[src/rtl/beam_pkg.sv]
// Shared types and constants for the beamforming datapath stages.
package beam_pkg;

    localparam int unsigned SAMPLE_W         = 16;
    localparam int unsigned SAMPLES_PER_BEAT = 8;

    typedef logic signed [SAMPLE_W-1:0] sample_t;

    // EMPTY: nothing held, LOW: presenting samples 0..3, HIGH: presenting samples 4..7
    typedef enum logic [1:0] {
        EMPTY,
        LOW,
        HIGH
    } packer_state_t;

endpackage

[src/rtl/beam_frame_counter.sv]
// Frame bookkeeping for the S2MM packer: latches the frame length on the first
// accepted pair of a frame and tracks the index of the pair currently held.
module beam_frame_counter #(
    parameter int unsigned LEN_W = 16
) (
    input  logic             clock,
    input  logic             reset,
    input  logic             accept,       // pair accepted this cycle
    input  logic             frame_end,    // tlast beat handshaken this cycle
    input  logic [LEN_W-1:0] frame_pairs,
    output logic             last_pair,    // held pair is the last of its frame
    output logic             at_boundary   // next accepted pair starts a new frame
);

    logic [LEN_W-1:0] len_q;
    logic [LEN_W-1:0] idx_q;
    logic             in_frame_q;

    assign last_pair   = in_frame_q && (idx_q == (len_q - LEN_W'(1)));
    // While the last pair drains, a refill in the same cycle belongs to the next frame.
    assign at_boundary = !in_frame_q || last_pair;

    // Length latch and pair index; a zero length is treated as one pair.
    always_ff @(posedge clock) begin
        if (reset) begin
            len_q      <= LEN_W'(1);
            idx_q      <= '0;
            in_frame_q <= 1'b0;
        end else if (accept) begin
            if (at_boundary) begin
                len_q      <= (frame_pairs == '0) ? LEN_W'(1) : frame_pairs;
                idx_q      <= '0;
                in_frame_q <= 1'b1;
            end else begin
                idx_q <= idx_q + LEN_W'(1);
            end
        end else if (frame_end) begin
            in_frame_q <= 1'b0;
        end
    end

endmodule

[src/rtl/beam_s2mm_packer.sv]
// Joins the real and imaginary beam streams, interleaves them into I/Q words and
// emits two 128-bit beats per input pair, framed with tlast for the S2MM DMA.
// Optional statistics counters are built when BEAM_PACKER_STATS_EN is defined.
module beam_s2mm_packer
    import beam_pkg::*;
#(
    parameter int unsigned SAMPLES = SAMPLES_PER_BEAT,
    parameter int unsigned LEN_W   = 16
) (
    input  logic                          clock,
    input  logic                          reset,
    input  logic                          enable,
    input  logic [LEN_W-1:0]              frame_pairs,
    input  logic [SAMPLES*SAMPLE_W-1:0]   s_axis_real_tdata,
    input  logic                          s_axis_real_tvalid,
    output logic                          s_axis_real_tready,
    input  logic                          s_axis_real_tlast,
    input  logic [SAMPLES*SAMPLE_W-1:0]   s_axis_imag_tdata,
    input  logic                          s_axis_imag_tvalid,
    output logic                          s_axis_imag_tready,
    input  logic                          s_axis_imag_tlast,
    output logic [SAMPLES*SAMPLE_W-1:0]   m_axis_s2mm_tdata,
    output logic [SAMPLES*SAMPLE_W/8-1:0] m_axis_s2mm_tkeep,
    output logic                          m_axis_s2mm_tvalid,
    input  logic                          m_axis_s2mm_tready,
    output logic                          m_axis_s2mm_tlast
`ifdef BEAM_PACKER_STATS_EN
    ,
    output logic [31:0]                   frame_count,
    output logic [31:0]                   stall_count
`endif
);

    localparam int unsigned HALF = SAMPLES / 2;

    packer_state_t state_q, state_d;
    logic [SAMPLES*SAMPLE_W-1:0] re_q, im_q;
    logic can_accept, accept, out_hs, frame_end;
    logic last_pair, at_boundary;
    logic unused_tlast;

    // Input tlast carries no meaning here; framing is by count.
    assign unused_tlast = s_axis_real_tlast ^ s_axis_imag_tlast;

    assign m_axis_s2mm_tkeep  = '1;
    assign m_axis_s2mm_tvalid = (state_q != EMPTY);
    assign m_axis_s2mm_tlast  = (state_q == HIGH) && last_pair;
    assign out_hs             = m_axis_s2mm_tvalid && m_axis_s2mm_tready;
    assign frame_end          = out_hs && m_axis_s2mm_tlast;

    // Accept window: empty, or refilling while the HIGH beat leaves this cycle.
    always_comb begin
        can_accept = (state_q == EMPTY) || ((state_q == HIGH) && m_axis_s2mm_tready);
        if (at_boundary && !enable) begin
            can_accept = 1'b0;
        end
        if (reset) begin
            can_accept = 1'b0;
        end
    end

    assign accept             = can_accept && s_axis_real_tvalid && s_axis_imag_tvalid;
    assign s_axis_real_tready = accept;
    assign s_axis_imag_tready = accept;

    // State register and held pair.
    always_ff @(posedge clock) begin
        if (reset) begin
            state_q <= EMPTY;
            re_q    <= '0;
            im_q    <= '0;
        end else begin
            state_q <= state_d;
            if (accept) begin
                re_q <= s_axis_real_tdata;
                im_q <= s_axis_imag_tdata;
            end
        end
    end

    // Next-state logic.
    always_comb begin
        state_d = state_q;
        unique case (state_q)
            EMPTY:   if (accept) state_d = LOW;
            LOW:     if (out_hs) state_d = HIGH;
            HIGH:    if (out_hs) state_d = accept ? LOW : EMPTY;
            default: state_d = EMPTY;
        endcase
    end

    // Output packing: word j = {im[k], re[k]} with k offset by HALF in HIGH.
    always_comb begin
        int unsigned k;
        sample_t     re_s;
        sample_t     im_s;
        k    = 0;
        re_s = '0;
        im_s = '0;
        m_axis_s2mm_tdata = '0;
        if (state_q != EMPTY) begin
            for (int j = 0; j < HALF; j++) begin
                k    = (state_q == HIGH) ? (j + HALF) : j;
                re_s = re_q[SAMPLE_W*k +: SAMPLE_W];
                im_s = im_q[SAMPLE_W*k +: SAMPLE_W];
                m_axis_s2mm_tdata[2*SAMPLE_W*j +: 2*SAMPLE_W] = {im_s, re_s};
            end
        end
    end

    beam_frame_counter #(
        .LEN_W (LEN_W)
    ) u_frame_counter (
        .clock       (clock),
        .reset       (reset),
        .accept      (accept),
        .frame_end   (frame_end),
        .frame_pairs (frame_pairs),
        .last_pair   (last_pair),
        .at_boundary (at_boundary)
    );

`ifdef BEAM_PACKER_STATS_EN
    // Completed frames and output stall cycles, both free-running and wrapping.
    always_ff @(posedge clock) begin
        if (reset) begin
            frame_count <= '0;
            stall_count <= '0;
        end else begin
            if (frame_end) begin
                frame_count <= frame_count + 32'd1;
            end
            if (m_axis_s2mm_tvalid && !m_axis_s2mm_tready) begin
                stall_count <= stall_count + 32'd1;
            end
        end
    end
`endif

endmodule

[config.mk]
export PLATFORM = asap7
export DESIGN_NAME = beam_s2mm_packer
export DESIGN_NICKNAME = d
export VERILOG_FILES = /design/src/rtl/beam_pkg.sv /design/src/rtl/beam_frame_counter.sv /design/src/rtl/beam_s2mm_packer.sv
export SDC_FILE = /design/constraint.sdc
export NUM_CORES = 1
export LEC_CHECK = 0
export BUFFER_PORTS_ARGS = -buffer_cell BUFx2_ASAP7_75t_R
export CORE_MARGIN = 1
export CORE_UTILIZATION = 45
export CORNER = BC
export CTS_BUF_LIST = BUFx16f_ASAP7_75t_R
export CTS_CLUSTER_DIAMETER = 10
export CTS_CLUSTER_SIZE = 16
export DETAILED_ROUTE_END_ITERATION = 8
export PLACE_DENSITY = 0.75
export SETUP_SLACK_MARGIN = 15.0
export SYNTH_ARGS = -nofsm -noshare
export SYNTH_HDL_FRONTEND = slang
export SYNTH_SLANG_ARGS = --single-unit
[constraint.sdc]
# times in ps, capacitances in fF
create_clock -name clock -period 370 [get_ports clock]
set_clock_uncertainty 5 [all_clocks]
set_input_delay 18.5 -clock clock [delete_from_list [all_inputs] [get_ports clock]]
set_output_delay 18.5 -clock clock [all_outputs]
set_load 0.5 [all_outputs]
==> impl_results.md, run 1 <==
* Status: finished, violations left
* Failing checks: hold timing, slew limit
* Clock-pin slew reported for the worst setup and hold paths after clock tree synthesis at 16 ps
* Number of standard-cell rows in the floorplan at 76
* Reported net switching power at 683 µW
* Combinational share of power at 16.7%
* Family with the most delay on the worst path: simple AND/OR/NAND/NOR gates
* Total routed wirelength at 6.34 mm
* Top routing layer used: M7
* Most used DFF post-synth: DFFHQNx1
* Area of the core region at 427 µm²
* Crit path time final at 361 ps
* Clock group share of total power at 36.7%
* Average detailed-routed wire length per instance at 2.37 µm
* Worst reg2reg path endpoint: re_q[89]
* Buffers added on ports at 409
* Maximum clock frequency at 2770 MHz
* Leakage power summed over all cells at 190 nW
* Final hold vios at 1
* Post-layout instance count excluding filler cells at 2,680
* Top post-synthesis cells by area: DFFHQNx1 43%, OA211x2 17%, NAND2x1 12%
* Worst rel slew slack at -3.92%
* Number of search-and-repair iterations in the first detailed-routing pass at 4
* Number of top-level pins at 428
* GRT Util Overall at 11.9%
* Share of Yosys cell area claimed by the top area cell type at 43.4%
* Design internal power at 2.12 mW
* Adder and majority gate portion of the synthesized area at 0%
* Num Clock Sinks at 291
* Switching power share of the total at 24.3%
* Worst hold path startpoint: s_axis_imag_tdata[19]
* Sequential element share of the synthesized area at 43.4%
* Most common cell after layout, fill and taps aside: BUFx2
* Maximum buffer depth of the clock tree at 3
* Synthesized instance count at 1,386
* Filler instances at 1,665
* Top library cells by usage in the layout, fill and taps aside: 1,185 x BUFx2, 287 x DFFHQNx1, 284 x OA211x2
* Combinational family with the most area after synthesis: compound AO/OA/AOI/OAI gates
* Maximum number of pins on one net before global-route repair at 160
* Number of buffers and inverters on the critical path at 3
* Overflow left after global routing at 0
* Actual slew at the worst max-slew pin at 333 ps
* Number of distinct library cells after synthesis at 33
* Number of global-route vias before repair at 16,000
* Synthesized-area fraction occupied by ao, oa, aoi and oai cells at 26.7%
* Post-route DRC violation count at 0
* Share of async-settable or async-resettable flops after synthesis at 0%
* Number of nets at the end of the flow at 2,800
* Hold-critical path endpoint: im_q[19]
* Number of stages on the worst hold path at 4
* Largest incremental delay on the critical path at 45 ps
* Simple-gate portion of the synthesized area at 21.0%
* Library cell contributing the largest single delay on the critical path: DFFHQNx1
* Power per cell area at 9700 mW/mm²
* Post-route antenna net violation count at 0
* Placement-stage worst setup slack at 22.5 ps
* DP HPWL at 3.32 mm
* Unrepaired setup endpoints after global routing: true
* Weighted congestion reported at the end of routability-driven placement at 0.552
* Final std cell area, no fill at 289 µm²
* Initial DRC count at 507
* M2 routed wirelength after detailed routing at 1.98 mm
* Chain of cells forming the critical path: AND4x2 > AND3x1 > XNOR2x2 > OR5x1 > OR5x1 > NAND2x2 > BUFx6f > BUFx6f > NAND2x1 > OA211x2 > BUFx2
* Fraction of layout instances using a drive strength above 1 at 63.4%
* Vias per cell at 7.22
* Final total negative setup slack at 0 ps
* Max-slew violation count at 39
* Worst path setup slack after routing at 8.93 ps
* Type of element capturing the critical path: register
* FF-to-FF setup slack at 9 ps
* Maximum fanout count along the critical path at 21
* Share of total power in sequential cells at 46.6%
* Launching element type of the critical path: register
* Routed length on M3 at 3.19 mm
* Critical path required time at 414 ps
* Flops & latches, synth at 291
* Maximum level of the CTS H-tree at 1
* Area leader, netlist: DFFHQNx1
* Category of the critical setup timing path: reg -> reg
* Syn_area_per_cell at 0.141 µm²
* Chip Width at 22.8 µm
* Final setup violation count at 0
* Number of placed instances, taps included at 1,850
* Class of the worst hold path: in -> reg
* M4 routed WL at 858 µm
* Vias after detailed routing at 19,344
* Clock tree from TritonCTS: done
* Synthesis-to-finish area growth at 47.9%
* Data arrival time of the critical path at 405 ps
* Worst reg2reg path depth at 11
* Summed instance area of the synthesized netlist at 195 µm²
* Initial cell density of the core at 45.8%
* Total die area at 522 µm²
* Synthesis Warnings at 1
* Origin of the critical flop-to-flop path: u_frame_counter.len_q[3]
* Worst IR Drop VDD at 0.00518 V
* Max-cap violations at 0
* Placed inst area at 222 µm²
* Final Cycle Share at 97.6%
* Total CTS buffers at 22
* Ant. Diodes at 0
* XOR/XNOR share of the synthesized area at 1.56%
* Clock tree root driver cell: BUFx16f
* Height of the chip at 22.8 µm
* Clk Latency, worst-skew pair at 59 ps
* First-pass GRT wire length at 8.27 mm
* Worst hold slack at -0.258 ps
## power groups by stage
stage                     Clock [mW]  Combinational, mW  Sequential (mW)
after floorplan                    0              0.201             1.34
after global placement             0              0.270             1.34
after detailed placement           0              0.272             1.34
after CTS                       1.03              0.357             1.30
after global routing            1.07              0.484             1.31
final                           1.03              0.469             1.31
## cell families (layout without fill, tap and decap cells)
family	Yosys count	in the layout
flops	291	291
simple gates	457	458
buf+inv	172	1298
compound gates	446	446
xor+xnor	19	19
other cells	1	16
## sequential cells by signal, indices dropped and copies added (netlist names)
signal                      count
im_q                          128
re_q                          128
state_q                         2
u_frame_counter.idx_q          16
u_frame_counter.in_frame_q      1
u_frame_counter.len_q          16
## routing by layer
| layer | track usage [%] | vias up |
|---|---|---|
| M7 | 0 | - |
| M5 | 4.08 | 8 |
| M2 | 25.8 | 10115 |
| M6 | 0 | 4 |
| M3 | 23.1 | 1728 |
| M4 | 5.20 | 300 |
| M1 | - | 7189 |
## synthesized netlist by cell type (all sizes together) (2+ instances only)
cell type  count
OR5            5
INV           18
NOR3           4
OAI21        126
AOI21          7
OA211        284
XOR2           4
NOR2           5
AND3          11
OA21           7
XNOR2         15
AND2           4
AND4           8
NAND3          2
OR3          124
AND5           4
NAND2        277
OAI22         14
BUF          154
OR4            6
OR2            7
DFFHQN       291
AO21           6
## how the worst max path moves through the flow
| stage | startpoint | to | slack, ps | cells past startpoint |
|---|---|---|---|---|
| after floorplan | u_frame_counter.len_q[1] | u_frame_counter.len_q[4] | 45 | 11 |
| after global placement | u_frame_counter.len_q[3] | u_frame_counter.idx_q[4] | 23 | 10 |
| after detailed placement | u_frame_counter.len_q[3] | u_frame_counter.idx_q[4] | 23 | 10 |
| after CTS | u_frame_counter.len_q[10] | s_axis_real_tready | 16 | 9 |
| after global routing | u_frame_counter.len_q[0] | re_q[89] | 10 | 11 |
| final | u_frame_counter.len_q[3] | re_q[89] | 9 | 11 |
## layout make-up
cell class	count	area (µm²)	share of cell area, %
clock buffer	23	7.38	2.55
clock inverter	9	0.758	0.262
inverter	18	0.948	0.328
multi-input combinational	923	96.4	33.3
sequential	291	84.9	29.4
tap	152	4.43	1.53
tie	16	0.700	0.242
timing repair buffer	1248	93.6	32.4
## stage by stage
| step | hold WS, ps | utilization (%) | power, mW |
|---|---|---|---|
| final | -0.258 | 67.8 | 2.80 |
| after global routing | -1.73 | 67.8 | 2.86 |
| after CTS | -27.2 | 60.7 | 2.69 |
| after detailed placement | 29.3 | 52.0 | 1.61 |
| after global placement | 29.3 | 52.0 | 1.61 |
| after floorplan | 8.23 | - | 1.54 |
## tightest hold or removal path, delay by kind of cell
kind            cells  cell delay (ps)
compound gates      1               21
buf+inv             3               35
## what timing repair did
action	CTS	global route
hold buffers	381	396
setup endpoints to repair	2	22
hold endpoints to repair	276	148
resized for setup	5	10
setup buffers	8	11
cloned	1	1
pin swaps	3	6
(Power assumes the default switching activity.)
==> run 2: changes to the inputs <==
==> constraint.sdc (replaced) <==
# times in ps, capacitances in fF
create_clock -name clock -period 450 [get_ports clock]
set_clock_uncertainty 5 [all_clocks]
set_input_delay 22.5 -clock clock [delete_from_list [all_inputs] [get_ports clock]]
set_output_delay 22.5 -clock clock [all_outputs]
set_load 0.5 [all_outputs]
==> run 2 against run 1 <==
- the flow finishes with violations (slew limit)
- die area unchanged
- register-to-register slack better by 39 ps
- sequential cell count unchanged
- core utilization down 3.4 points
- total power is 19% lower
- combinational power decreased by 25%
- wire length down 9.2%
- global-route usage is 0.055 points lower
- non-clock buffer count fell by 175
- clock power fell by 18%
- via count is 6.2% lower
- sequential share of layout area increased by 1.5 points
- critical path type is now reg -> out
- critical endpoint is now s_axis_real_tready
- highest routed layer is now M5
==> impl_results.md, run 2 (synthesis gave the netlist of run 1 again) <==
* Final Cycle Share at 91.1%
* Worst rel slew slack at -37.8% (-34 points)
* Initial cell density of the core at 45.8% (unchanged)
* Final setup violation count at 0 (unchanged)
* Height of the chip at 22.8 µm (unchanged)
* Maximum level of the CTS H-tree at 1 (unchanged)
* Total area of multi-input combinational cells at 96.2 µm² (-0.14%)
* Registers with the highest flip-flop counts: im_q: 128 flops, re_q: 128 flops
* Maximum buffer depth of the clock tree at 3 (unchanged)
* Overflow left after global routing at 0 (unchanged)
* Fraction of layout instances using a drive strength above 1 at 60.6% (-2.9 points)
* Worst IR Drop VDD at 0.00523 V (+1.0%)
* Post-route antenna net violation count at 0 (unchanged)
* Type of element capturing the critical path: output port
* Num Clock Sinks at 291 (unchanged)
* Maximum fanout count along the critical path at 16 (-24%)
* Number of search-and-repair iterations in the first detailed-routing pass at 4 (unchanged)
* Post-route DRC violation count at 0 (unchanged)
* M4 routed WL at 760 µm (-11%)
* Initial DRC count at 356 (-30%)
* Category of the critical setup timing path: reg -> out
* Most common cell after layout, fill and taps aside: BUFx2
* Unrepaired setup endpoints after global routing: false
* Data arrival time of the critical path at 382 ps (-23 ps)
* Vias per cell at 7.25 (+0.40%)
* Number of top-level pins at 428 (unchanged)
* Total CTS buffers at 22 (unchanged)
* Leakage power summed over all cells at 175 nW (-8.2%)
* Design internal power at 1.72 mW (-19%)
* Total die area at 522 µm² (unchanged)
* Clock tree from TritonCTS: done
* Placement-stage worst setup slack at 70.6 ps (+48.1 ps)
* Number of standard-cell rows in the floorplan at 76 (unchanged)
* Final total negative setup slack at 0 ps (unchanged)
* Buffers added on ports at 409 (unchanged)
* Status: finished, violations left
* GRT Util Overall at 11.8% (-0.055 points)
* Register area at 84.9 µm² (about the same)
* Vias after detailed routing at 18,146 (-6.2%)
* First-pass GRT wire length at 8.23 mm (-0.45%)
* Average detailed-routed wire length per instance at 2.30 µm (-2.8%)
* Maximum number of pins on one net before global-route repair at 148 (-7.5%)
* Class of the worst hold path: in -> reg
* Clock tree root driver cell: BUFx16f
* Maximum clock frequency at 2440 MHz
* Synthesis-to-finish area growth at 40.4%
* Reported net switching power at 548 µW (-20%)
* Clock group share of total power at 37.3% (+0.6 points)
* Actual slew at the worst max-slew pin at 441 ps (+108 ps)
* Max-slew violation count at 156 (+300%)
* Filler instances at 1,762 (+5.8%)
* Final hold vios at 0 (-1)
* M2 routed wirelength after detailed routing at 1.87 mm (-5.4%)
* DP HPWL at 3.29 mm (-0.79%)
* Weighted congestion reported at the end of routability-driven placement at 0.564 (+2.2%)
* Ant. Diodes at 0 (unchanged)
* Switching power share of the total at 24.1% (-0.22 points)
* Combinational share of power at 15.4% (-1.3 points)
* Max-cap violations at 0 (unchanged)
* Power per cell area at 8270 mW/mm² (-15%)
* Failing checks: slew limit
* Share of total power in sequential cells at 47.3% (+0.7 points)
* Crit path time final at 410 ps
* Worst path setup slack after routing at 40.1 ps (+31.1 ps)
* Chip Width at 22.8 µm (unchanged)
* Area of the core region at 427 µm² (unchanged)
* Share of the core filled with cells in the final layout at 64.4% (-3.4 points)
* Total routed wirelength at 5.76 mm (-9.2%)
* Number of global-route vias before repair at 15,807 (-1.2%)
* Critical path required time at 423 ps (+8 ps)
* Clk Latency, worst-skew pair at 58 ps (-2 ps)
* Launching element type of the critical path: register
* Routed length on M3 at 2.84 mm (-11%)
* Clock-pin slew reported for the worst setup and hold paths after clock tree synthesis at 13 ps (-3 ps)
* Top library cells by usage in the layout, fill and taps aside: 1,048 x BUFx2, 289 x DFFHQNx1, 284 x OA211x2
* Number of nets at the end of the flow at 2,624 (-6.3%)
## run 2: changes by cell type in the layout (fill, tap and decap cells not counted), sizes merged
cell  before   now
BUF     1271  1096
AND4       9     8
## run 2: worst max-delay path: stages (launching register included)
cell and delay, ps:
DFFHQNx1 51, AND4x2 51, NOR3x1 20, OR4x1 28
OR5x1 36, OR5x1 39, NAND2x2 25, BUFx3 30
INVx2 19, BUFx2 19
## run 2: timing repair
action                                 4_1_cts  5_1_grt
gates resized for setup                      0        0
setup buffers                                0        0
hold buffers                               375      264
endpoints found under the hold margin      276      134
## run 2: power by group through the flow
stage	registers, mW	logic, mW	clock network [mW]
floorplan	1.10	0.165	0
global placement	1.10	0.218	0
detailed placement	1.10	0.219	0
CTS	1.07	0.287	0.848
global route	1.08	0.362	0.875
finish	1.07	0.350	0.846
## run 2: cell type report
| cell class | count | area share (%) |
|---|---|---|
| Sequential cell | 291 | 30.9 |
| Clock inverter | 9 | 0.276 |
| Tap cell | 152 | 1.61 |
| Multi-Input combinational cell | 922 | 35.1 |
| Timing Repair Buffer | 1073 | 28.9 |
| Inverter | 18 | 0.313 |
| Clock buffer | 23 | 2.69 |
| Tie cell | 16 | 0.255 |
## run 2: final timing paths
path                             start                        end  slack [ps]  cells past startpoint
max           u_frame_counter.len_q[1]         s_axis_real_tready          40                      9
min              s_axis_imag_tdata[32]                   im_q[32]           3                      4
max reg2reg   u_frame_counter.len_q[1]                   im_q[60]          48                     10
min reg2reg  u_frame_counter.idx_q[15]  u_frame_counter.idx_q[15]          48                      3
## run 2: stage by stage
step | hold WS, ps | std cells | total power [mW] | cell area [µm²]
after global routing | 0.369 | 2504 | 2.31 | 275
after floorplan | 12.2 | 1401 | 1.26 | 196
final | 3.02 | 2504 | 2.27 | 275
after detailed placement | 33.9 | 1833 | 1.32 | 220
after CTS | -23.1 | 2240 | 2.21 | 255
after global placement | 33.4 | 1833 | 1.32 | 220
## run 2: per-layer routing
layer / part of all wire [%] / GRT usage (%)
M7: 0 / 0
M6: 0 / 0
M5: 5.0 / 4.15
M4: 13 / 5.46
M3: 49 / 23.0
M2: 33 / 25.4
